File: config.mk
export PLATFORM = ihp-sg13g2
export DESIGN_NAME = filter_frame_ctrl_flat
export DESIGN_NICKNAME = d
export VERILOG_FILES = /design/src/rtl/filter_frame_ctrl_if.sv /design/src/rtl/filter_frame_ctrl.sv /design/src/flat_wrapper.sv
export SDC_FILE = /design/constraint.sdc
export NUM_CORES = 1
export LEC_CHECK = 0
export BUFFER_PORTS_ARGS = -buffer_cell sg13g2_buf_2
export CAP_MARGIN = 0
export CORE_MARGIN = 20
export CORE_UTILIZATION = 50
export DETAILED_ROUTE_END_ITERATION = 8
export PLACE_DENSITY = 0.75
export SLEW_MARGIN = 20
export SYNTH_ARGS = -nofsm -noshare
export SYNTH_HDL_FRONTEND = slang
export SYNTH_SLANG_ARGS = --single-unit
File: constraint.sdc
create_clock -name clk -period 2.05 [get_ports clk]
set_input_delay 0.205 -clock clk [delete_from_list [all_inputs] [get_ports clk]]
set_output_delay 0.205 -clock clk [all_outputs]
set_load 0.005 [all_outputs]
File: src/rtl/filter_frame_ctrl_if.sv
// Pixel stream bundle around filter_frame_ctrl: source in, filter in/out, gated dst out.
// master is the controller side, slave is the surrounding datapath.
interface filter_frame_ctrl_if #(
    parameter int WIDTH = 8
);
    logic             src_valid;
    logic             src_ready;
    logic [WIDTH-1:0] src_r;
    logic [WIDTH-1:0] src_g;
    logic [WIDTH-1:0] src_b;
    logic             filt_reset;
    logic [WIDTH-1:0] filt_r;
    logic [WIDTH-1:0] filt_g;
    logic [WIDTH-1:0] filt_b;
    logic             filt_in_done;
    logic [WIDTH-1:0] filt_r_o;
    logic [WIDTH-1:0] filt_g_o;
    logic [WIDTH-1:0] filt_b_o;
    logic             filt_out_done;
    logic [WIDTH-1:0] dst_r;
    logic [WIDTH-1:0] dst_g;
    logic [WIDTH-1:0] dst_b;
    logic             dst_valid;

    modport master (
        input  src_valid, src_r, src_g, src_b,
        input  filt_r_o, filt_g_o, filt_b_o, filt_out_done,
        output src_ready, filt_reset,
        output filt_r, filt_g, filt_b, filt_in_done,
        output dst_r, dst_g, dst_b, dst_valid
    );

    modport slave (
        output src_valid, src_r, src_g, src_b,
        output filt_r_o, filt_g_o, filt_b_o, filt_out_done,
        input  src_ready, filt_reset,
        input  filt_r, filt_g, filt_b, filt_in_done,
        input  dst_r, dst_g, dst_b, dst_valid
    );
endinterface

File: src/rtl/filter_frame_ctrl.sv
// Frame sequencer for the sharpening filter: feeds a frame, flushes the line
// buffers with zero pixels, then gates exactly ROWS*COLS output pixels.
module filter_frame_ctrl #(
    parameter int WIDTH     = 8,
    parameter int ROWS      = 512,
    parameter int COLS      = 512,
    parameter int LINE_BITS = 10,
    parameter int FLUSH_PIX = 1026,
    parameter int TIMEOUT   = 4096
) (
    input  logic                 clk,
    input  logic                 reset,
    input  logic                 start,
    input  logic                 abort,
    filter_frame_ctrl_if.master  bus,
    output logic [LINE_BITS-1:0] row_idx,
    output logic [LINE_BITS-1:0] col_idx,
    output logic                 busy,
    output logic                 frame_done,
    output logic                 timeout_err
);
    localparam int CW = 2 * LINE_BITS + 1;
    localparam int FW = $clog2(FLUSH_PIX + 1);
    localparam int TW = $clog2(TIMEOUT + 1);
    localparam logic [CW-1:0] TOTAL = CW'(ROWS * COLS);

    typedef enum logic [2:0] {
        S_IDLE, S_FEED, S_FLUSH, S_DRAIN, S_DONE
    } state_e;

    state_e               state_q, state_d;
    logic [LINE_BITS-1:0] row_q, row_d, col_q, col_d;
    logic [CW-1:0]        out_cnt_q, out_cnt_d;
    logic [FW-1:0]        flush_cnt_q, flush_cnt_d;
    logic [TW-1:0]        idle_cnt_q, idle_cnt_d;
    logic [3*WIDTH-1:0]   filt_px_q, filt_px_d;
    logic                 filt_in_done_q, filt_in_done_d;
    logic [3*WIDTH-1:0]   dst_px_q, dst_px_d;
    logic                 dst_valid_q, dst_valid_d;
    logic                 terr_q, terr_d;

    logic src_ready, accept, launch, active, take;

    always_comb begin
        state_d        = state_q;
        row_d          = row_q;
        col_d          = col_q;
        out_cnt_d      = out_cnt_q;
        flush_cnt_d    = flush_cnt_q;
        idle_cnt_d     = '0;
        filt_px_d      = filt_px_q;
        filt_in_done_d = 1'b0;
        dst_px_d       = dst_px_q;
        dst_valid_d    = 1'b0;
        terr_d         = terr_q;

        src_ready = (state_q == S_FEED) && !abort;
        accept    = bus.src_valid && src_ready;
        launch    = (state_q == S_IDLE) && start && !abort;
        active    = (state_q == S_FEED) || (state_q == S_FLUSH)
                 || (state_q == S_DRAIN);
        take      = active && !abort && bus.filt_out_done
                 && (out_cnt_q < TOTAL);

        if (take) begin
            dst_px_d    = {bus.filt_r_o, bus.filt_g_o, bus.filt_b_o};
            dst_valid_d = 1'b1;
            out_cnt_d   = out_cnt_q + 1'b1;
        end

        unique case (state_q)
            S_IDLE: begin
                if (launch) begin
                    state_d     = S_FEED;
                    row_d       = '0;
                    col_d       = '0;
                    out_cnt_d   = '0;
                    flush_cnt_d = '0;
                    terr_d      = 1'b0;
                end
            end
            S_FEED: begin
                if (accept) begin
                    filt_px_d      = {bus.src_r, bus.src_g, bus.src_b};
                    filt_in_done_d = 1'b1;
                    if (col_q == LINE_BITS'(COLS - 1)) begin
                        col_d = '0;
                        if (row_q == LINE_BITS'(ROWS - 1)) begin
                            row_d       = '0;
                            flush_cnt_d = '0;
                            state_d     = S_FLUSH;
                        end else begin
                            row_d = row_q + 1'b1;
                        end
                    end else begin
                        col_d = col_q + 1'b1;
                    end
                end
            end
            S_FLUSH: begin
                filt_px_d      = '0;
                filt_in_done_d = 1'b1;
                flush_cnt_d    = flush_cnt_q + 1'b1;
                if (flush_cnt_q == FW'(FLUSH_PIX - 1)) begin
                    state_d = S_DRAIN;
                end
            end
            S_DRAIN: begin
                if (out_cnt_q == TOTAL) begin
                    state_d = S_DONE;
                end else begin
                    // Silence counter restarts on every filter output pulse
                    idle_cnt_d = bus.filt_out_done ? '0 : idle_cnt_q + 1'b1;
                    if (idle_cnt_d == TW'(TIMEOUT)) begin
                        terr_d  = 1'b1;
                        state_d = S_DONE;
                    end
                end
            end
            S_DONE:  state_d = S_IDLE;
            default: state_d = S_IDLE;
        endcase

        if (abort && (state_q != S_IDLE)) begin
            state_d        = S_IDLE;
            filt_in_done_d = 1'b0;
            dst_valid_d    = 1'b0;
        end
    end

    always_ff @(posedge clk) begin
        if (reset) begin
            state_q        <= S_IDLE;
            row_q          <= '0;
            col_q          <= '0;
            out_cnt_q      <= '0;
            flush_cnt_q    <= '0;
            idle_cnt_q     <= '0;
            filt_px_q      <= '0;
            filt_in_done_q <= 1'b0;
            dst_px_q       <= '0;
            dst_valid_q    <= 1'b0;
            terr_q         <= 1'b0;
        end else begin
            state_q        <= state_d;
            row_q          <= row_d;
            col_q          <= col_d;
            out_cnt_q      <= out_cnt_d;
            flush_cnt_q    <= flush_cnt_d;
            idle_cnt_q     <= idle_cnt_d;
            filt_px_q      <= filt_px_d;
            filt_in_done_q <= filt_in_done_d;
            dst_px_q       <= dst_px_d;
            dst_valid_q    <= dst_valid_d;
            terr_q         <= terr_d;
        end
    end

    assign bus.src_ready    = src_ready;
    assign bus.filt_reset   = launch;
    assign bus.filt_r       = filt_px_q[3*WIDTH-1:2*WIDTH];
    assign bus.filt_g       = filt_px_q[2*WIDTH-1:WIDTH];
    assign bus.filt_b       = filt_px_q[WIDTH-1:0];
    assign bus.filt_in_done = filt_in_done_q;
    assign bus.dst_r        = dst_px_q[3*WIDTH-1:2*WIDTH];
    assign bus.dst_g        = dst_px_q[2*WIDTH-1:WIDTH];
    assign bus.dst_b        = dst_px_q[WIDTH-1:0];
    assign bus.dst_valid    = dst_valid_q;
    assign row_idx          = row_q;
    assign col_idx          = col_q;
    assign busy             = (state_q != S_IDLE);
    assign frame_done       = (state_q == S_DONE);
    assign timeout_err      = terr_q;
endmodule
File: src/flat_wrapper.sv
// flat-port wrapper written by rule: the top's interface ports become plain ports
module filter_frame_ctrl_flat 
#(
    parameter int WIDTH     = 8,
    parameter int ROWS      = 512,
    parameter int COLS      = 512,
    parameter int LINE_BITS = 10,
    parameter int FLUSH_PIX = 1026,
    parameter int TIMEOUT   = 4096
)
  (clk, reset, start, abort, row_idx, col_idx, busy, frame_done, timeout_err, bus_src_valid, bus_src_r, bus_src_g, bus_src_b, bus_filt_r_o, bus_filt_g_o, bus_filt_b_o, bus_filt_out_done, bus_src_ready, bus_filt_reset, bus_filt_r, bus_filt_g, bus_filt_b, bus_filt_in_done, bus_dst_r, bus_dst_g, bus_dst_b, bus_dst_valid);
  filter_frame_ctrl_if #(.WIDTH(WIDTH)) bus_i ();
  input  logic clk;
  input  logic reset;
  input  logic start;
  input  logic abort;
  output logic [LINE_BITS-1:0] row_idx;
  output logic [LINE_BITS-1:0] col_idx;
  output logic busy;
  output logic frame_done;
  output logic timeout_err;
  input wire logic [$bits(bus_i.src_valid)-1:0] bus_src_valid;
  input wire logic [$bits(bus_i.src_r)-1:0] bus_src_r;
  input wire logic [$bits(bus_i.src_g)-1:0] bus_src_g;
  input wire logic [$bits(bus_i.src_b)-1:0] bus_src_b;
  input wire logic [$bits(bus_i.filt_r_o)-1:0] bus_filt_r_o;
  input wire logic [$bits(bus_i.filt_g_o)-1:0] bus_filt_g_o;
  input wire logic [$bits(bus_i.filt_b_o)-1:0] bus_filt_b_o;
  input wire logic [$bits(bus_i.filt_out_done)-1:0] bus_filt_out_done;
  output wire logic [$bits(bus_i.src_ready)-1:0] bus_src_ready;
  output wire logic [$bits(bus_i.filt_reset)-1:0] bus_filt_reset;
  output wire logic [$bits(bus_i.filt_r)-1:0] bus_filt_r;
  output wire logic [$bits(bus_i.filt_g)-1:0] bus_filt_g;
  output wire logic [$bits(bus_i.filt_b)-1:0] bus_filt_b;
  output wire logic [$bits(bus_i.filt_in_done)-1:0] bus_filt_in_done;
  output wire logic [$bits(bus_i.dst_r)-1:0] bus_dst_r;
  output wire logic [$bits(bus_i.dst_g)-1:0] bus_dst_g;
  output wire logic [$bits(bus_i.dst_b)-1:0] bus_dst_b;
  output wire logic [$bits(bus_i.dst_valid)-1:0] bus_dst_valid;
  assign bus_i.src_valid = bus_src_valid;
  assign bus_i.src_r = bus_src_r;
  assign bus_i.src_g = bus_src_g;
  assign bus_i.src_b = bus_src_b;
  assign bus_i.filt_r_o = bus_filt_r_o;
  assign bus_i.filt_g_o = bus_filt_g_o;
  assign bus_i.filt_b_o = bus_filt_b_o;
  assign bus_i.filt_out_done = bus_filt_out_done;
  assign bus_src_ready = bus_i.src_ready;
  assign bus_filt_reset = bus_i.filt_reset;
  assign bus_filt_r = bus_i.filt_r;
  assign bus_filt_g = bus_i.filt_g;
  assign bus_filt_b = bus_i.filt_b;
  assign bus_filt_in_done = bus_i.filt_in_done;
  assign bus_dst_r = bus_i.dst_r;
  assign bus_dst_g = bus_i.dst_g;
  assign bus_dst_b = bus_i.dst_b;
  assign bus_dst_valid = bus_i.dst_valid;
  filter_frame_ctrl #(.WIDTH(WIDTH), .ROWS(ROWS), .COLS(COLS), .LINE_BITS(LINE_BITS), .FLUSH_PIX(FLUSH_PIX), .TIMEOUT(TIMEOUT)) u_core (.clk(clk), .reset(reset), .start(start), .abort(abort), .bus(bus_i), .row_idx(row_idx), .col_idx(col_idx), .busy(busy), .frame_done(frame_done), .timeout_err(timeout_err));
endmodule
File: ihp-sg13g2_excerpts/config.mk
# Some lines of ihp-sg13g2/config.mk
# The design's config.mk overrides what is set with ?=.
export DONT_USE_CELLS += \
sg13g2_lgcp_1 \
sg13g2_sighold \
sg13g2_slgcp_1 \
sg13g2_dfrbp_2
export IO_PLACER_V ?= Metal2
export IO_PLACER_H ?= Metal3
export CORE_MARGIN ?= 17.5
export PLACE_DENSITY ?= 0.65
export MIN_ROUTING_LAYER    ?= Metal2
export MAX_ROUTING_LAYER    ?= Metal5
File: ihp-sg13g2_excerpts/tech.lef
# Some lines of ihp-sg13g2/lef/sg13g2_tech.lef
LAYER Metal1
  TYPE ROUTING ;
  DIRECTION HORIZONTAL ;
  PITCH 0.42 ;
  WIDTH 0.16 ;
END Metal1
LAYER Metal2
  TYPE ROUTING ;
  DIRECTION VERTICAL ;
  PITCH 0.48 ;
  WIDTH 0.20 ;
END Metal2
LAYER Metal3
  TYPE ROUTING ;
  DIRECTION HORIZONTAL ;
  PITCH 0.42 ;
  WIDTH 0.20 ;
END Metal3
LAYER Metal4
  TYPE ROUTING ;
  DIRECTION VERTICAL ;
  PITCH 0.48 ;
  WIDTH 0.20 ;
END Metal4
LAYER Metal5
  TYPE ROUTING ;
  DIRECTION HORIZONTAL ;
  PITCH 0.42 ;
  WIDTH 0.20 ;
END Metal5
# Some lines of ihp-sg13g2/lef/sg13g2_stdcell.lef
SITE CoreSite
  CLASS CORE ;
  SIZE 0.48 BY 3.78 ;
END CoreSite
File: ihp-sg13g2_excerpts/setRC.tcl
# Some lines of ihp-sg13g2/setRC.tcl
# kohm/um and pF/um, for estimates until the routed wires are extracted.
set_layer_rc -layer Metal2 -resistance 2.53519E-03 -capacitance 1.69121E-04
set_layer_rc -layer Metal3 -resistance 1.54329E-03 -capacitance 1.82832E-04
set_layer_rc -layer Metal4 -resistance 6.31424E-04 -capacitance 1.66454E-04
set_layer_rc -layer Metal5 -resistance 6.84051E-04 -capacitance 8.57431E-05
set_wire_rc -signal -resistance 2.07259E-03 -capacitance 1.73072E-04
set_wire_rc -clock -resistance 2.48603E-03 -capacitance 1.44812E-04
File: ihp-sg13g2_excerpts/cells.lib
/* Excerpt of the cell library that the flow read, with its values unchanged. It holds, for a
   selection of cell families, the type with the most instances after synthesis (run 1). It also
   covers part of the worst setup path after synthesis (run 1). Some of that path's arcs have their
   delay table, with only the index points near the path's slews and loads. Where several tables fit
   an arc's edges, the slowest sets its delay; tables that set no delay on this path are left out.
   The other tables are samples, cut to their first index points. Everything else is left out. */
/* ihp-sg13g2/lib/sg13g2_stdcell_typ_1p20V_25C.lib */
library (sg13g2_stdcell_typ_1p20V_25C) {
  delay_model : table_lookup;
  capacitive_load_unit (1,pf);
  leakage_power_unit : "1pW";
  time_unit : "1ns";
  voltage_unit : "1V";
  input_threshold_pct_fall : 50;
  input_threshold_pct_rise : 50;
  nom_temperature : 25;
  nom_voltage : 1.2;
  output_threshold_pct_fall : 50;
  output_threshold_pct_rise : 50;
  slew_lower_threshold_pct_fall : 20;
  slew_lower_threshold_pct_rise : 20;
  slew_upper_threshold_pct_fall : 80;
  slew_upper_threshold_pct_rise : 80;
  operating_conditions (sg13g2_stdcell_typ_1p20V_25C) {
    process : 1;
    temperature : 25;
    voltage : 1.2;
  }
  lu_table_template (TIMING_DELAY_7x7ds1) {
    variable_1 : input_net_transition;
    variable_2 : total_output_net_capacitance;
  }
  power_lut_template (passive_POWER_7x1ds1) {
    variable_1 : input_transition_time;
  }
  cell (sg13g2_a21oi_1) {
    area : 9.072;
    cell_leakage_power : 114.477;
    pin (Y) {
      direction : "output";
      function : "!((A1*A2)+B1)";
    }
    pin (A1) {
      direction : "input";
      capacitance : 0.00301392;
    }
    pin (A2) {
      direction : "input";
      capacitance : 0.00304949;
    }
    pin (B1) {
      direction : "input";
      capacitance : 0.00287829;
    }
  }
  cell (sg13g2_a22oi_1) {
    area : 10.8486;
    pin (Y) {
      direction : "output";
      function : "!((A1*A2)+(B1*B2))";
      timing () {
        related_pin : "A2";
        timing_sense : negative_unate;
        timing_type : combinational;
        when : "(A1 * B1)";
        cell_rise (TIMING_DELAY_7x7ds1) {
          index_1 ("0.0186, 0.0966");
          index_2 ("0.001, 0.0234");
          values ( \
            "0.0613914, 0.19217", \
            "0.0914372, 0.225951" \
          );
        }
      }
    }
    pin (A1) {
      direction : "input";
      capacitance : 0.00310361;
    }
    pin (A2) {
      direction : "input";
      capacitance : 0.00309569;
    }
    pin (B1) {
      direction : "input";
      capacitance : 0.00303787;
    }
    pin (B2) {
      direction : "input";
      capacitance : 0.00301539;
    }
  }
  cell (sg13g2_buf_4) {
    area : 14.5152;
    pin (X) {
      direction : "output";
      function : "A";
      timing () {
        related_pin : "A";
        timing_sense : positive_unate;
        timing_type : combinational;
        cell_rise (TIMING_DELAY_7x7ds1) {
          index_1 ("0.0186, 0.0966, 0.174");
          index_2 ("0.001, 0.0936");
          values ( \
            "0.0708627, 0.146472", \
            "0.112562, 0.189354", \
            "0.142069, 0.221334" \
          );
        }
      }
    }
    pin (A) {
      direction : "input";
      capacitance : 0.00370215;
    }
  }
  cell (sg13g2_dfrbpq_1) {
    area : 48.9888;
    cell_leakage_power : 510.516;
    pin (Q) {
      direction : "output";
      function : "IQ";
      timing () {
        related_pin : "CLK";
        timing_sense : non_unate;
        timing_type : rising_edge;
        cell_rise (TIMING_DELAY_7x7ds1) {
          index_1 ("0.0186, 0.0966");
          index_2 ("0.001, 0.0234");
          values ( \
            "0.156312, 0.221556", \
            "0.193883, 0.259702" \
          );
        }
      }
    }
    pin (CLK) {
      direction : "input";
      capacitance : 0.00276968;
      internal_power () {
        rise_power (passive_POWER_7x1ds1) {
          index_1 ("0.0186, 0.0966");
          values ( \
            "0.0110468, 0.0106605" \
          );
        }
      }
    }
    pin (D) {
      direction : "input";
      capacitance : 0.00141962;
    }
    pin (RESET_B) {
      direction : "input";
      capacitance : 0.00508666;
    }
    ff (IQ,IQN) {
      clear : "RESET_B'";
      clocked_on : "CLK";
      next_state : "D";
    }
  }
  cell (sg13g2_mux2_1) {
    area : 18.144;
    pin (X) {
      direction : "output";
      function : "(!S*A0)+(S*A1)";
      timing () {
        related_pin : "S";
        timing_sense : negative_unate;
        timing_type : combinational;
        when : "(A0 * !A1)";
        cell_rise (TIMING_DELAY_7x7ds1) {
          index_1 ("0.0966, 0.174");
          index_2 ("0.001, 0.0234, 0.039");
          values ( \
            "0.148863, 0.218209, 0.261906", \
            "0.169573, 0.238893, 0.282511" \
          );
        }
      }
    }
    pin (A0) {
      direction : "input";
      capacitance : 0.00278055;
    }
    pin (A1) {
      direction : "input";
      capacitance : 0.00288461;
    }
    pin (S) {
      direction : "input";
      capacitance : 0.00505031;
    }
  }
  cell (sg13g2_nand2_1) {
    area : 7.2576;
    cell_leakage_power : 81.2456;
    pin (Y) {
      direction : "output";
      function : "!(A*B)";
    }
    pin (A) {
      direction : "input";
      capacitance : 0.00288593;
    }
    pin (B) {
      direction : "input";
      capacitance : 0.00297812;
    }
  }
  cell (sg13g2_nand4_1) {
    area : 10.8864;
    pin (Y) {
      direction : "output";
      function : "!(A*B*C*D)";
      timing () {
        related_pin : "C";
        timing_sense : negative_unate;
        timing_type : combinational;
        cell_fall (TIMING_DELAY_7x7ds1) {
          index_1 ("0.0186, 0.0966");
          index_2 ("0.001, 0.0234, 0.039");
          values ( \
            "0.0791897, 0.257114, 0.379621", \
            "0.10484, 0.287102, 0.410026" \
          );
        }
      }
    }
    pin (A) {
      direction : "input";
      capacitance : 0.00287103;
    }
    pin (B) {
      direction : "input";
      capacitance : 0.00301034;
    }
    pin (C) {
      direction : "input";
      capacitance : 0.00302907;
    }
    pin (D) {
      direction : "input";
      capacitance : 0.00299934;
    }
  }
  cell (sg13g2_nor2_1) {
    area : 7.2576;
    cell_leakage_power : 82.9235;
    pin (Y) {
      direction : "output";
      function : "!(A+B)";
    }
    pin (A) {
      direction : "input";
      capacitance : 0.00304068;
    }
    pin (B) {
      direction : "input";
      capacitance : 0.00291906;
    }
  }
  cell (sg13g2_or2_1) {
    area : 9.072;
    pin (X) {
      direction : "output";
      function : "(A+B)";
      timing () {
        related_pin : "A";
        timing_sense : positive_unate;
        timing_type : combinational;
        cell_fall (TIMING_DELAY_7x7ds1) {
          index_1 ("0.0186, 0.0966");
          index_2 ("0.001, 0.0234");
          values ( \
            "0.0927283, 0.157376", \
            "0.122088, 0.187558" \
          );
        }
      }
    }
    pin (A) {
      direction : "input";
      capacitance : 0.00246875;
    }
    pin (B) {
      direction : "input";
      capacitance : 0.00229712;
    }
  }
}
# After elaboration in Yosys (flattened, before gate mapping)
# Index checks and enable logic that the tools add are counted.
# W data, S select, Z words.
[word_totals]
memories = 0
latch_bits = 0
mem_bits_rw = 0
rom_bits = 0
regBits = 119
wordCells = 94
[op_classes]
eq_ne = 17
n_bitwise = 1
n_mul = 0
order_cmp = 1
div = 0
shift = 0
addsub = 5
mux = 34
reduce_logical = 25
[ops]
columns = ["cell", "count"]
rows = [
  ["$mux W21", 3],
  ["$mux W10", 6],
  ["$pmux W24 S2", 1],
  ["$mux W11", 4],
  ["$pmux W10 S2", 2],
  ["$pmux W11 S3", 1],
  ["$mux W24", 1],
  ["$add A21 B1 Y21 const B", 1],
  ["$eq A21 B19 Y1 const B", 1],
  ["$lt A21 B19 Y1 const B", 1],
  ["$mux W3", 7],
  ["$add A10 B1 Y10 const B", 2],
  ["$eq A10 B9 Y1 const B", 2],
  ["$add A13 B1 Y13 const B", 1],
  ["$eq A13 B13 Y1 const B", 1],
  ["$mux W13", 1],
  ["$ne A2 B2 Y1 const B", 6],
  ["$pmux W3 S4", 1],
  ["$add A11 B1 Y11 const B", 1],
  ["$eq A11 B11 Y1 const B", 1],
  ["$logic_and A1 B1 Y1", 8],
  ["$reduce_and A4 Y1", 2],
  ["$eq A3 B2 Y1 const B", 2],
  ["$reduce_and A6 Y1", 1],
  ["17 further kinds", 26],
]

# Logic depth before layout (Yosys ltp)
# Gate-level depths: netlist (run 1).
[logic_depth]
depth_word = 9
ltp_mapped = 9
depth_no_buf = 6

# Worst setup path after synthesis (run 1)
# OpenSTA, ideal clock, no wires.
[synth_path]
path_kind = "reg2reg"
startpoint = "register u_core.row_q[0], in the netlist u_core.row_idx[0]"
endpoint = "register u_core.flush_cnt_q[10]"
n_path_buf = 3
t_arrival_ps = 1142
stages_incl_launch_ff = 10
synth_period_minus_slack_ps = 1260
slack_ps = 790
setup_ps = 118
t_required_ps = 1932
path_cell_list = "dfrbpq_1 > buf_8 > nand4_1 > buf_2 > or2_1 > a22oi_1 > buf_4 > and2_1 > nand4_1 > mux2_1"
[synth_via]
elab_chain_len = 3
[synth_lines]
columns = ["element", "line", "rtl"]
rows = [
  ["start, declared", "filter_frame_ctrl.sv:32", "logic [LINE_BITS-1:0] row_q, row_d, col_q, col_d;"],
  ["start signal, assigned", "filter_frame_ctrl.sv:146", "row_q <= row_d;"],
  ["$eq A10 B9 Y1", "filter_frame_ctrl.sv:88", "if (row_q == LINE_BITS'(ROWS - 1)) begin"],
  ["$ne A2 B2 Y1 (no line)", "n/a", ""],
  ["$reduce_and A5 Y1 (no line)", "n/a", ""],
  ["end signal, assigned", "filter_frame_ctrl.sv:149", "flush_cnt_q <= flush_cnt_d;"],
  ["end, declared", "filter_frame_ctrl.sv:34", "logic [FW-1:0] flush_cnt_q, flush_cnt_d;"],
]
# No other way between the ends.
# A chain may end at the register's enable or synchronous reset.

# Worst setup path after layout (run 1)
[layout_path]
startpoint = "register u_core.state_q[0]"
endpoint = "register u_core.filt_px_q[4]"
[layout_via]
elab_chain_len = 5
elab_cells_between_ends = 8
classes_between = "eq/ne: 3; mux: 1; reduce/logical: 4"
[layout_lines]
columns = ["element", "line", "rtl"]
rows = [
  ["start, declared", "filter_frame_ctrl.sv:31", "state_e state_q, state_d;"],
  ["start signal, assigned", "filter_frame_ctrl.sv:145", "state_q <= state_d;"],
  ["$eq A3 B1 Y1", "filter_frame_ctrl.sv:57, filter_frame_ctrl.sv:71", ""],
  ["$logic_and A1 B1 Y1", "filter_frame_ctrl.sv:57", "src_ready = (state_q == S_FEED) && !abort;"],
  ["$logic_and A1 B1 Y1", "filter_frame_ctrl.sv:58", "accept = bus.src_valid && src_ready;"],
  ["$ne A2 B1 Y1 (no line)", "n/a", ""],
  ["$reduce_and A2 Y1 (no line)", "n/a", ""],
  ["end signal, assigned", "filter_frame_ctrl.sv:151", "filt_px_q <= filt_px_d;"],
  ["end, declared", "filter_frame_ctrl.sv:36", "logic [3*WIDTH-1:0] filt_px_q, filt_px_d;"],
]
# Several ways; a longest one is shown, not always the timed one.

# Use of the excerpt's cells after synthesis (run 1)
[synth_cells_by_type]
columns = ["cell_type", "count", "total_area_um2"]
rows = [
  ["dfrbpq_1", 119, 5829.7],
  ["nand2_1", 102, 740.3],
  ["nor2_1", 73, 529.8],
  ["a21oi_1", 63, 571.5],
  ["nand4_1", 20, 217.7],
  ["or2_1", 6, 54.4],
  ["buf_4", 5, 72.6],
  ["mux2_1", 4, 72.6],
  ["a22oi_1", 4, 43.4],
  ["other types (28)", 218, 2387.8],
  ["all cells", 614, 10519.7],
]

# Cell delays on the worst setup path before layout (run 1)
# OpenSTA, ideal clock, no wires.
[synth_launch]
path_kind = "reg2reg"
launch_clock_arrival_ns = 0.0000
[synth_arcs]
columns = ["cell_type", "arc", "edges", "input_transition_ns", "fanout", "output_load_pF", "cell_delay_ns", "out_arrival_ns"]
rows = [
  ["dfrbpq_1", "CLK to Q", "rise to rise", 0.0000, 2, 0.0137, 0.1843, 0.1843],
  ["buf_8", "A to X", "rise to rise", 0.0659, 7, 0.0204, 0.0865, 0.2708],
  ["nand4_1", "A to Y", "rise to fall", 0.0259, 1, 0.0026, 0.0722, 0.3430],
  ["buf_2", "A to X", "fall to fall", 0.0741, 6, 0.0177, 0.1097, 0.4527],
  ["or2_1", "A to X", "fall to fall", 0.0414, 2, 0.0061, 0.1160, 0.5686],
  ["a22oi_1", "A2 to Y", "fall to rise", 0.0383, 1, 0.0039, 0.0858, 0.6544],
  ["buf_4", "A to X", "rise to rise", 0.0739, 10, 0.0294, 0.1238, 0.7782],
  ["and2_1", "A to X", "rise to rise", 0.0479, 2, 0.0062, 0.0946, 0.8728],
  ["nand4_1", "C to Y", "rise to fall", 0.0398, 1, 0.0050, 0.1182, 0.9910],
  ["mux2_1", "S to X", "fall to rise", 0.0987, 1, 0.0014, 0.1507, 1.1417],
]
[synth_capture]
t_arrival_ns = 1.1417
t_required_ns = 1.9320
slack_ns = 0.7902

==> impl.org, run 1 <==
** Timing
- Setup total negative slack on the finished layout was measured at 0 ps.
- For the finished layout, the period the worst path requires is 1630 ps.
- Final worst path period share :: between 70 and 80%
- The number of hold violations in the final report is 0.
- Relative slew slack :: a little under nine tenths
- Worst slack on hold paths :: between 15 and 20 ps
- # setup viols final :: 0
- Final Slew Violations :: 0
- For the final database, setup skew stands at roughly 6.5 ps.
- Setup repair after global routing left no endpoint under its margin.
- Max-fanout violation count :: 1
- Maximum clock rate :: 0.613 GHz
- Tightest Pin Transition :: approximately 350 ps

** Status
- Violated checks :: max-fanout violations
- Outcome :: finished with violations

** Setup path
- The endpoint identified for the worst register-to-register timing path is u_core.filt_px_q[4].
- Largest stage delay, worst path :: approximately 190 ps
- In this run the number of cells on the critical path is 9.
- For the worst flop-to-flop path, the logic depth is 9.
- Setup crit start kind :: flip-flop
- Together, buffers and inverters on the worst path number 4.
- Beginning of the critical path :: u_core.state_q[0]
- Required time at the worst-slack endpoint :: 2290 ps
- Most numerous cell on the critical path :: buf_1
- Maximum net fanout on the critical path :: 8
- Traced cell by cell, the critical path runs through buf_1 > nor2b_2 > and2_1 > nand3b_1 > buf_1 > buf_1 > buf_1 > nand3_1 > a21oi_1.
- Worst Setup Path Type :: reg2reg
- Setup slack on the worst flop-to-flop path :: 420 ps
- Crit. End Element :: flip-flop
- Worst reg2reg path startpoint :: u_core.state_q[0]
- Critical Path AT :: about 1900 ps
- The slowest stage of the critical path is the nor2b_2 cell.
- Broken down by cell family, the worst path's largest delay share belongs to buffers and inverters.
- Critical Path Sink :: u_core.filt_px_q[4]

** Clock tree
- Clock tree synthesis selected as its root buffer the cell buf_8.
- Number of levels the H-tree was split into :: 5
- At the later pin of the worst-skew pair, clock insertion delay measures 360 ps.
- CTS tree :: built
- Once the clock tree was built, the resizer swapped 0 gates to a different size.
- TritonCTS sink count :: 119
- Worst-path clk slew :: around 20 ps
- CTS buffer count :: 49
- Worst-case clock buffer depth :: 3
- Setup fix buffers added after clock tree synthesis :: 0

** Placed design
- In this run, placement finished with an instance count of 856.
- During placement, the flow inserted port buffers numbering between 100 and 150.
- The wire-length estimate of the detail-placed layout is 16.8 mm.
- The congestion estimate from routability-driven global placement came to just over 0.5.

** Finish
- At the end of the flow the core is filled with cells to between 70% and 80%.
- Share of final-layout standard cells stronger than drive strength 1 :: ~20%
- Area added between synthesis and finish :: 34.8%
- After the last flow step, the layout net total stands at approximately 980.
- Fill count :: 910
- Fin cells :: 929
- Count of inserted antenna diode cells :: 0

** Run
- The tool flagged a number of max-cap violations equal to 0.

** Pwr
- The design draws between 0.006 and 0.007 W.
- Maximum VDD drop :: between 5 and 6 mV
- In this run the static leakage power is around 480 nW.
- In this run the power density over the cells is about 470 nW/um2.

** Drt
- The detailed router put a total of 12.1 mm of wire on Metal2.
- Total Metal3 wirelength after detailed routing :: between 9 and 10 mm
- Iter 0 DRT Violations :: around 250
- Count of nets left with antenna violations after detail routing :: 0
- The routed design uses ~610 um of Metal4 wire.
- The routed layout has ~5,000 vias.
- After detailed routing, the number of remaining DRC violations is 0.
- After detailed routing, the average wire length per cell comes to roughly 24 um.
- Wires add up to about 22 mm.
- The first TritonRoute pass finished after 5 iterations.
- Via density :: 5.37

** Synthesis
- After technology mapping, the gate count stands at a little over 600.
- The cell area that synthesis handed to floorplanning was ~11,000 um2.
- In this run, synthesis produced a sequential element count of approximately 120.
- For this run, the number of Yosys warnings is 1.
- A synthesized cell averages 17.1 um2.
- Distinct cell type count of the synthesized netlist :: 37
- Share of the yosys chip area belonging to registers :: a little under three fifths

** Floorplanning
- Tap cell count :: 0
- Cell Rows :: 37
- Core area :: 20,200 um2
- Die outline area :: approximately 34,000 um2
- In this run the count of I/O pins placed on the die edge is roughly 130.
- The die is roughly 190 um wide.
- Initial Utilization :: between 50 and 60%
- Die outline height :: about 190 um

** GRT
- Initial antenna violation count :: 0
- For this run, the total global-route usage over all layers was measured as just under 9%.
- Pin count of the biggest net entering global routing :: 17
- The first global-routing pass estimated between 30 and 40 mm of wire.
- Summed over all layers, the global routing overflow is 0.
- Via count of the first global-routing pass :: 5,153

** Min path
- The worst hold path belongs to the class in2reg.
[sequential cells by signal, summed over array words and instances, names as in the netlist]
signal                   count
u_core.dst_px_q             24
u_core.filt_px_q            24
u_core.out_cnt_q            21
u_core.idle_cnt_q           13
u_core.flush_cnt_q          11
u_core.col_idx              10
u_core.row_idx              10
u_core.state_q               3
u_core.bus.dst_valid         1
u_core.bus.filt_in_done      1
u_core.timeout_err           1
[kinds of logic (layout without fill, tap and decap cells)]
logic type	count (synthesis)	after routing	synth area share [%]
AND/OR/NAND/NOR	303	303	25.0
flip-flops	119	119	55.4
AO/OA/AOI/OAI	81	81	7.17
buffers and inverters	59	256	5.14
XOR/XNOR	47	47	6.49
multiplexers	4	4	0.690
other	1	119	0.0690
[tightest hold or removal path, cell delays in order]
cell	delay [ps]
buf_2	60
nand2_1	30
a21oi_1	50
[timing repair]
action                                 4_1_cts  5_1_grt
endpoints found under the hold margin       15        0
setup endpoints to repair                    0        0
hold buffers                                15        0
[routing by layer]
metal,share of wire [%],vias up,GRT usage [%]
Metal5,0,-,0
Metal4,2.8,0,0
Metal3,43,106,13.0
Metal2,55,2229,23.2
Metal1,-,2651,-
[cell type report]
cell class                 count  area, um2  share of cell area (%)
timing repair buffer         184       1710                    12.1
tie                          119        864                    6.09
multi-input combinational    435       4140                    29.2
inverter                      14       78.0                   0.550
sequential                   119       5830                    41.1
clock buffer                  49       1500                    10.6
clock inverter                 9       49.0                   0.345
[Yosys cell counts]
| library cell | number | share of area [%] |
|---|---|---|
| or4_1 | 5 | 0.69 |
| and2_1 | 14 | 1.2 |
| or2_1 | 6 | 0.52 |
| o21ai_1 | 11 | 0.95 |
| nor4_1 | 7 | 0.72 |
| a221oi_1 | 1 | 0.14 |
| mux2_1 | 4 | 0.69 |
| and3_2 | 1 | 0.12 |
| nor3_2 | 2 | 0.31 |
| xnor2_1 | 18 | 2.5 |
| inv_1 | 13 | 0.67 |
| buf_4 | 5 | 0.69 |
| buf_8 | 2 | 0.45 |
| a21oi_1 | 63 | 5.4 |
| nor4_2 | 2 | 0.41 |
| nand2_2 | 2 | 0.21 |
| nand2b_1 | 5 | 0.43 |
| dfrbpq_1 | 119 | 55 |
| buf_2 | 16 | 1.4 |
| and4_1 | 8 | 1.1 |
| and3_1 | 6 | 0.72 |
| nor3_1 | 13 | 1.1 |
| a22oi_1 | 4 | 0.41 |
| a21o_1 | 2 | 0.24 |
| buf_1 | 21 | 1.4 |
| nand2_1 | 102 | 7.0 |
| nor2_2 | 1 | 0.10 |
| inv_2 | 1 | 0.069 |
| nand4_1 | 20 | 2.1 |
| nor2b_2 | 1 | 0.12 |
| tiehi | 1 | 0.069 |
| buf_16 | 1 | 0.43 |
| nor2b_1 | 3 | 0.26 |
| nor2_1 | 73 | 5.0 |
| nand3b_1 | 2 | 0.24 |
| xor2_1 | 29 | 4.0 |
| nand3_1 | 30 | 2.6 |
[cell usage in the layout, fill, tap and decap left out, types with 22 or more instances in the layout]
cell type / instances
buf_2: 130
dfrbpq_1: 119
tiehi: 119
nand2_1: 102
nor2_1: 73
a21oi_1: 63
buf_1: 38
buf_8: 33
nand3_1: 30
xor2_1: 29
inv_1: 22
[power breakdown]
group | switching (W) | total, W | internal [W]
sequential | 0.0000125 | 0.00320 | 0.00319
clock | 0.000925 | 0.00325 | 0.00232
combinational | 0.000162 | 0.000270 | 0.000107
total | 0.00110 | 0.00672 | 0.00562
[how the worst min path moves through the flow]
stage | end | slack [ps] | cells after the start | from
floorplan | u_core.row_idx[9] | 270 | 2 | u_core.row_idx[9]
global placement | u_core.dst_px_q[19] | 280 | 2 | u_core.dst_px_q[19]
detailed placement | u_core.dst_px_q[9] | 290 | 2 | u_core.dst_px_q[9]
CTS | u_core.dst_px_q[10] | 6 | 3 | bus_filt_g_o[2]
global route | u_core.filt_px_q[14] | 5 | 3 | bus_src_g[6]
finish | u_core.dst_px_q[22] | 20 | 3 | bus_filt_r_o[6]
[through the flow]
stage | worst slack [ps] | cell area, um2
detailed placement | 437 | 12400
global route | 278 | 14200
finish | 419 | 14200
global placement | 533 | 12400
floorplan | 790 | 11400
CTS | 430 | 14200
Power figures use the tool's default switching activity.
==> run 2, diff against run 1 <==
--- a/config.mk
+++ b/config.mk
@@ -10,7 +10,7 @@
 export CORE_MARGIN = 20
 export CORE_UTILIZATION = 50
 export DETAILED_ROUTE_END_ITERATION = 8
-export PLACE_DENSITY = 0.75
+export PLACE_DENSITY = 0.78
 export SLEW_MARGIN = 20
 export SYNTH_ARGS = -nofsm -noshare
 export SYNTH_HDL_FRONTEND = slang
==> constraint.sdc (replaced) <==
create_clock -name clk -period 1.31 [get_ports clk]
set_input_delay 0.131 -clock clk [delete_from_list [all_inputs] [get_ports clk]]
set_output_delay 0.131 -clock clk [all_outputs]
set_load 0.005 [all_outputs]
==> run 2 against run 1 <==
Compared with the run above:
- the run ends with max-fanout violations, negative setup slack unresolved
- routed wire length grew 27%
- critical path depth shrank 2
- sequential power grew 57%
- cell count grew 12%
- non-clock buffer count grew 112
- die area is the same
- critical path type unchanged
- critical endpoint is now u_core.flush_cnt_q[3]
- largest power group unchanged
==> impl.org, run 2 (synthesis gave the netlist of run 1 again) <==
** Setup path
- The depth of the worst register-to-register path was 7 (-2).
- Largest stage delay, worst path :: 230 ps (+40 ps)
- The signal on the critical path passes through nand4_1 > or4_1 > o21ai_1 > buf_2 > nand4_1 > xor2_1 > nor2_1.
- Maximum net fanout on the critical path :: 3 (-5)
- The most critical setup path has its endpoint at u_core.flush_cnt_q[3].
- The worst register-to-register path ends at u_core.flush_cnt_q[3].
- Worst Setup Path Type :: reg2reg
- Crit. End Element :: flip-flop
- Most numerous cell on the critical path :: nand4_1
- The data arrival time at the worst-slack endpoint was 1670 ps (-200 ps).
- The flop-to-flop setup slack came to -130 ps (-550 ps).
- The worst path required time came to 1540 ps (-750 ps).
- Setup crit start kind :: flip-flop
- In this run the critical register-to-register path is launched from u_core.col_idx[6].
- Slowest-stage cell, CP :: or4_1
- Beginning of the critical path :: u_core.col_idx[6]

** Drt
- The total DRC errors in the routed layout came to 0 (unchanged).
- Count of nets left with antenna violations after detail routing :: 0 (unchanged)
- The first-iteration detailed-routing DRC count was 420 (+69%).
- The number of vias per cell came to 5.62 (+4.7%).
- First-pass iteration count of the detailed router :: 4 (-1)
- The total length of routed wires is 28.1 mm (+27%).
- The via count came to 5,850 (+17%).
- The post-detailed-route wirelength per cell was 27.0 um (+13%).

** Timing
- # setup viols final :: 14 (+14)
- Max-fanout violation count :: 1 (unchanged)
- Setup repair after global routing could not meet its margin everywhere.
- Relative slew slack :: 90.7% (+4.6 points)
- The post-route fraction of the period consumed by the critical path was 110% (+30 points).
- Final count of hold timing violations :: 0 (unchanged)
- Final Slew Violations :: 0 (unchanged)
- Worst Clk Skew :: 10.4 ps (+3.87 ps)
- Worst slack on hold paths :: 30.5 ps (+12.2 ps)
- The slew at the pin closest to its max-slew limit was 234 ps (-115 ps).
- The final worst slack was -132 ps (-551 ps).
- Shortest period the worst path allows :: 1440 ps (-189 ps)
- Maximum clock rate :: 0.693 GHz (+13%)

** Floorplanning
- The total I/O pin count was 129 (unchanged).
- The core area is 20,200 um2 (unchanged).
- Die outline area :: 34,200 um2 (unchanged)
- Initial Utilization :: 52.1% (unchanged)
- The die outline width is 185 um (unchanged).
- Tap cell count :: 0 (unchanged)
- Die outline height :: 185 um (unchanged)
- Cell Rows :: 37 (unchanged)

** Clock tree
- Worst-path clk slew :: 20 ps (about the same)
- The number of clock sinks seen by CTS is 119 (unchanged).
- The tree is rooted in a buf_8.
- TritonCTS built the clock tree.
- The insertion delay to the later sink of the worst-skew pair is 370 ps (about the same).
- CTS buffer count :: 49 (unchanged)
- The clock tree buffer depth is 3 (unchanged).
- The H-tree depth was 5 (unchanged).

** Finish
- Most frequent cells in the layout :: 148 x buf_2, 119 x tiehi, 115 x dfrbpq_1
- The storage element area came to 5840 um2 (+0.12%).
- Fill count :: 769 (-15%)
- Post-Route Utilization :: 76.8% (+6.6 points)
- Total area of multi-input combinational cells :: 4220 um2 (+1.9%)
- Relative to the synthesized area, the layout overhead comes to 47.5%.
- Final cell area excluding filler cells :: 15,500 um2 (+9.4%)
- Most common cell after layout, fill and taps aside :: buf_2
- Largest registers :: u_core.dst_px_q: 24 flops, u_core.filt_px_q: 24 flops, u_core.out_cnt_q: 21 flops
- The number of nets in the final layout came to 1,088 (+11%).
- Share of final-layout standard cells stronger than drive strength 1 :: 22.7% (+2.2 points)
- Count of inserted antenna diode cells :: 0 (unchanged)
- Fin cells :: 1,041 (+12%)

** Placed design
- The number of instances in the placed design came to 915 (+6.9%).
- The number of port buffers was 128 (unchanged).
- The total cell area at the placement stage was 12,900 um2 (+4.2%).
- Gpl congestion :: 0.500 (-3.1%)
- The half-perimeter wire length after detailed placement came to 18.0 mm (+7.0%).

** Status
- The run finished, with violations left.
- Violated checks :: max-fanout violations, negative setup slack

** GRT
- Wire length of the first global-routing pass :: 41.8 mm (+21%)
- The number of global-route vias before repair is 5,695 (+11%).
- The global-route usage over all layers is 10.8% (+2.1 points).
- The global-route congestion overflow total came to 0 (unchanged).
- The number of antenna violations at the first check in global routing was 0 (unchanged).
- Pin count of the biggest net entering global routing :: 17 (unchanged)

** Run
- Max-Cap Viols :: 0 (unchanged)

** Pwr
- The power density over the cells was 693 nW/um2 (+46%).
- The worst IR drop on VDD was 6.74 mV (+24%).
- Leak Pwr :: 429 nW (-9.9%)

** Min path
- The tightest min-delay check is of the in2reg type.
-- run 2: layer usage --
| metal | track usage, % | wire length (um) |
|---|---|---|
| Metal5 | 0 | 0 |
| Metal4 | 0.384 | 1390 |
| Metal3 | 14.1 | 10700 |
| Metal2 | 30.9 | 16000 |
-- run 2: final cells by class --
class                           instances  area share (%)
Timing Repair Buffer                  296            19.1
Clock buffer                           49            9.69
Inverter                               14           0.503
Multi-Input combinational cell        435            27.2
Sequential cell                       119            37.6
Clock inverter                          9           0.316
Tie cell                              119            5.56
-- run 2: worst min-delay path by stage --
stage	startpoint	to	slack, ps	depth (start not counted)
3_5_place_dp	u_core.dst_px_q[11]	u_core.dst_px_q[11]	290	2
2_1_floorplan	bus_filt_b_o[0]	u_core.dst_px_q[0]	240	2
3_3_place_gp	u_core.timeout_err	u_core.timeout_err	280	2
6_report	bus_filt_out_done	u_core.idle_cnt_q[8]	30	4
4_1_cts	bus_filt_out_done	u_core.idle_cnt_q[7]	10	4
5_1_grt	bus_filt_out_done	u_core.idle_cnt_q[7]	20	4
-- run 2: timing repair --
item / 4_1_cts / 5_1_grt
setup buffers: 2 / 17
setup endpoints to repair: 3 / 70
pin swaps: 0 / 24
hold buffers: 50 / 0
gates resized for setup: 8 / 25
endpoints found under the hold margin: 51 / 0
-- run 2: per-stage QoR --
stage | power (W) | setup slack (ps) | TNS [ps]
finish | 0.0108 | -132 | -1010
global route | 0.0110 | -207 | -2000
CTS | 0.0107 | 9.29 | 0
detailed placement | 0.00548 | -1.54 | -1.54
global placement | 0.00547 | 56.0 | 0
floorplan | 0.00529 | 50.3 | 0
-- run 2: power by group --
group / internal, W / switching (W)
registers: 0.00499 / 0.0000251
clock network: 0.00363 / 0.00152
logic: 0.000278 / 0.000312
-- run 2: critical path, delay by kind of cell (launching register included) --
family,cells,cell delay [ps]
buffers and inverters,1,150
AO/OA/AOI/OAI,1,200
flip-flops,1,200
XOR/XNOR,1,130
AND/OR/NAND/NOR,4,640
==> run 3, diff against run 2 <==
==> constraint.sdc (replaced) <==
create_clock -name clk -period 1.31 [get_ports clk]
set_input_delay 0.1965 -clock clk [delete_from_list [all_inputs] [get_ports clk]]
set_output_delay 0.1965 -clock clk [all_outputs]
set_load 0.005 [all_outputs]
==> run 3 against run 2 <==
Compared with the run above:
- the run still ends with max-fanout violations, negative setup slack unresolved
- highest routed layer is now Metal5
- fmax is 8.6% higher
- hold slack got worse by 14 ps
- sequential share of layout area grew 1.0 points
- via count is 5.9% lower
- routed wire length down 11%
- largest power group unchanged
==> impl.org, run 3 (synthesis gave the netlist of run 1 again) <==
** Setup path
- Cell Chain, Critical Path :: nor3_2 > nand2_2 > nor2_2 > buf_1 > buf_2
- For this design, the slowest cell found on the critical path is dfrbpq_2.
- Maximum net fanout on the critical path :: 8 (+5)
- CP Buf/Inv Count :: 2 (+1)
- The worst path required time was 1110 ps (-430 ps).
- The worst setup path is captured at an output pin.
- Setup crit start kind :: flip-flop
- The worst setup path is of the reg2out kind.
- The worst stage delay on the critical path was 220 ps (about the same).
- The cell family contributing the most delay on the critical path is simple AND/OR/NAND/NOR gates.
- The data arrival time at the worst-slack endpoint was 1130 ps (-540 ps).

** Pwr
- Switching share of power :: 16.4% (-0.84 points)
- Fraction of power consumed by the clock network :: 47.7% (-0.2 points)
- The share of power burned in registers came to 47.3% (+0.6 points).
- The combinational fraction of design power came to 5.0% (-0.5 points).
- The internal cell power was 0.00886 W (-0.47%).
- The net switching component of the power was 0.00174 W (-6.3%).
- The power density over the cells came to 701 nW/um2 (+1.1%).
- Leak Pwr :: 442 nW (+3.0%)
- Maximum VDD drop :: 7.99 mV (+19%)

** Finish
- Compared with the post-synthesis result, the final layout area differs by 43.8%.
- In the final layout, the registers with the most flip-flops are u_core.dst_px_q: 24 flops, u_core.filt_px_q: 24 flops, u_core.out_cnt_q: 21 flops.
- The number of nets in the final layout is 1,063 (-2.3%).
- Count of inserted antenna diode cells :: 0 (unchanged)
- Total area of multi-input combinational cells :: 4190 um2 (-0.64%)
- Register area :: 5840 um2 (+0.12%)
- Most frequent cells in the layout :: 148 x buf_2, 119 x tiehi, 111 x dfrbpq_1
- Most common cell after layout, fill and taps aside :: buf_2
- Share of final-layout standard cells stronger than drive strength 1 :: 23.4% (+0.75 points)
- Post-Route Utilization :: 74.9% (-1.9 points)
- Fill count :: 821 (+6.8%)

** Drt
- Via density :: 5.42 (-3.6%)
- The final antenna-violating net count was 0 (unchanged).
- Average routed wire per standard cell :: 24.5 um (-9.3%)
- The sum of routed wire segments on Metal2 was 13.9 mm (-13%).
- Highest signal layer in the routed design :: Metal5
- The first-iteration detailed-routing DRC count was 347 (-17%).
- The Metal4 wire length is 923 um (-33%).
- DR vias :: 5,503 (-5.9%)
- The Metal3 layer wire length in the routed design came to 9.97 mm (-6.6%).
- The iteration count of the initial detailed-routing pass came to 4 (unchanged).
- The total DRC errors in the routed layout is 0 (unchanged).
- The total length of routed wires is 24.9 mm (-11%).

** Timing
- The worst max-slew margin expressed relative to the limit came to 91.9% (+1.2 points).
- Setup repair after global routing missed its margin :: yes
- The max-slew violation count came to 0 (unchanged).
- Final count of hold timing violations :: 0 (unchanged)
- The slew at the pin closest to its max-slew limit came to 203 ps (-31.1 ps).
- The worst-case hold slack was 16.2 ps (-14.3 ps).
- Shortest period the worst path allows :: 1330 ps (-115 ps)
- The count of endpoints failing setup in the final report was 1 (-13).
- The number of max-fanout violations in the final report came to 1 (unchanged).
- The final worst slack was -17.3 ps (+115 ps).
- Worst Clk Skew :: 9.64 ps (-0.716 ps)
- The post-route fraction of the period consumed by the critical path came to 101% (-8.8 points).
- Maximum clock rate :: 0.753 GHz (+8.6%)

** Floorplanning
- The chip height was 185 um (unchanged).
- Tap cell count :: 0 (unchanged)
- Core area :: 20,200 um2 (unchanged)
- The standard-cell row count was 37 (unchanged).
- Die outline area :: 34,200 um2 (unchanged)
- Num ports :: 129 (unchanged)
- Die Span X :: 185 um (unchanged)
- Initial Utilization :: 52.1% (unchanged)

** Clock tree
- The clock-pin transition on the worst setup and hold timing paths came to 20 ps (about the same).
- The number of clock sinks seen by CTS came to 119 (unchanged).
- CTS buffer count :: 49 (unchanged)
- Clock latency reported for the late side of the worst-skew pair :: 370 ps (about the same)
- TritonCTS built the clock tree.
- In this run the clock root is driven by a buf_8.
- The H-tree depth came to 5 (unchanged).
- The clock tree buffer depth came to 3 (unchanged).

** GRT
- All-layer global routing usage :: 9.62% (-1.2 points)
- Total overflow reported by the global router :: 0 (unchanged)
- Pin count of the biggest net entering global routing :: 17 (unchanged)
- Wire length of the first global-routing pass :: 37.6 mm (-10%)
- The number of antenna violations at the first check in global routing came to 0 (unchanged).
- Via count of the first global-routing pass :: 5,513 (-3.2%)

** Min path
- Min-Delay Path Class :: in2reg

** Placed design
- The final estimated routing congestion in global placement was 0.499 (-0.16%).
- Setup WS pre-CTS :: -13.5 ps (-12.0 ps)
- The half-perimeter wire length after detailed placement is 17.3 mm (-3.8%).
- Number of port buffers :: 128 (unchanged)

** Status
- The final reports fail on max-fanout violations, negative setup slack.
- Outcome :: finished with violations

** Run
- The total of max-cap violations was 0 (unchanged).
[run 3: power groups by stage]
| stage | Combinational [W] | Sequential (W) | Clock, W |
|---|---|---|---|
| 2_1_floorplan | 0.000246 | 0.00505 | 0 |
| 3_3_place_gp | 0.000415 | 0.00505 | 0 |
| 3_5_place_dp | 0.000425 | 0.00505 | 0 |
| 4_1_cts | 0.000484 | 0.00502 | 0.00509 |
| 5_1_grt | 0.000571 | 0.00502 | 0.00530 |
| 6_report | 0.000525 | 0.00502 | 0.00506 |
[run 3: stage by stage]
stage	setup TNS, ps	area, um2	cells	total power, W
2_1_floorplan	0	11400	732	0.00529
3_3_place_gp	-215	12900	912	0.00547
3_5_place_dp	-111	12900	912	0.00548
4_1_cts	-6.45	14900	998	0.0106
5_1_grt	-905	15100	1016	0.0109
6_report	-17.3	15100	1016	0.0106
[run 3: layer usage]
metal / track usage (%) / vias to the layer above
Metal4: 0.185 / 4
Metal3: 13.5 / 147
Metal1: - / 2838
Metal5: 0 / -
Metal2: 26.3 / 2514
[run 3: area by class of cell]
class                      count  share of cell area, %
clock buffer                  49                   9.94
clock inverter                 9                  0.324
inverter                      14                  0.516
multi-input combinational    435                   27.7
sequential                   119                   38.6
tie                          119                   5.71
timing repair buffer         271                   17.2
[run 3: worst paths after layout]
check / start / to / slack [ps] / cells after the start
worst min-delay path: bus_filt_r_o[1] / u_core.dst_px_q[17] / 20 / 3
worst min register to register: u_core.idle_cnt_q[0] / u_core.idle_cnt_q[0] / 280 / 1
worst max register to register: u_core.col_idx[8] / u_core.flush_cnt_q[4] / 0 / 8
worst max-delay path: u_core.state_q[1] / bus_filt_reset / -20 / 5
[run 3: timing repair]
action / in CTS / in global routing
endpoints found under the hold margin: 26 / 2
hold buffers: 26 / 2
setup endpoints to repair: 20 / 70
resized for setup: 6 / 28
pin swaps: 3 / 33
setup buffers: 2 / 16
[run 3: worst reg2reg max path, stage by stage, from the launching register on]
cell      delay [ps]
dfrbpq_2         180
nand4_1          130
or4_1            210
o21ai_1          170
buf_2            150
buf_1             80
nand3_1           90
xor2_1           120
nor2_1            60
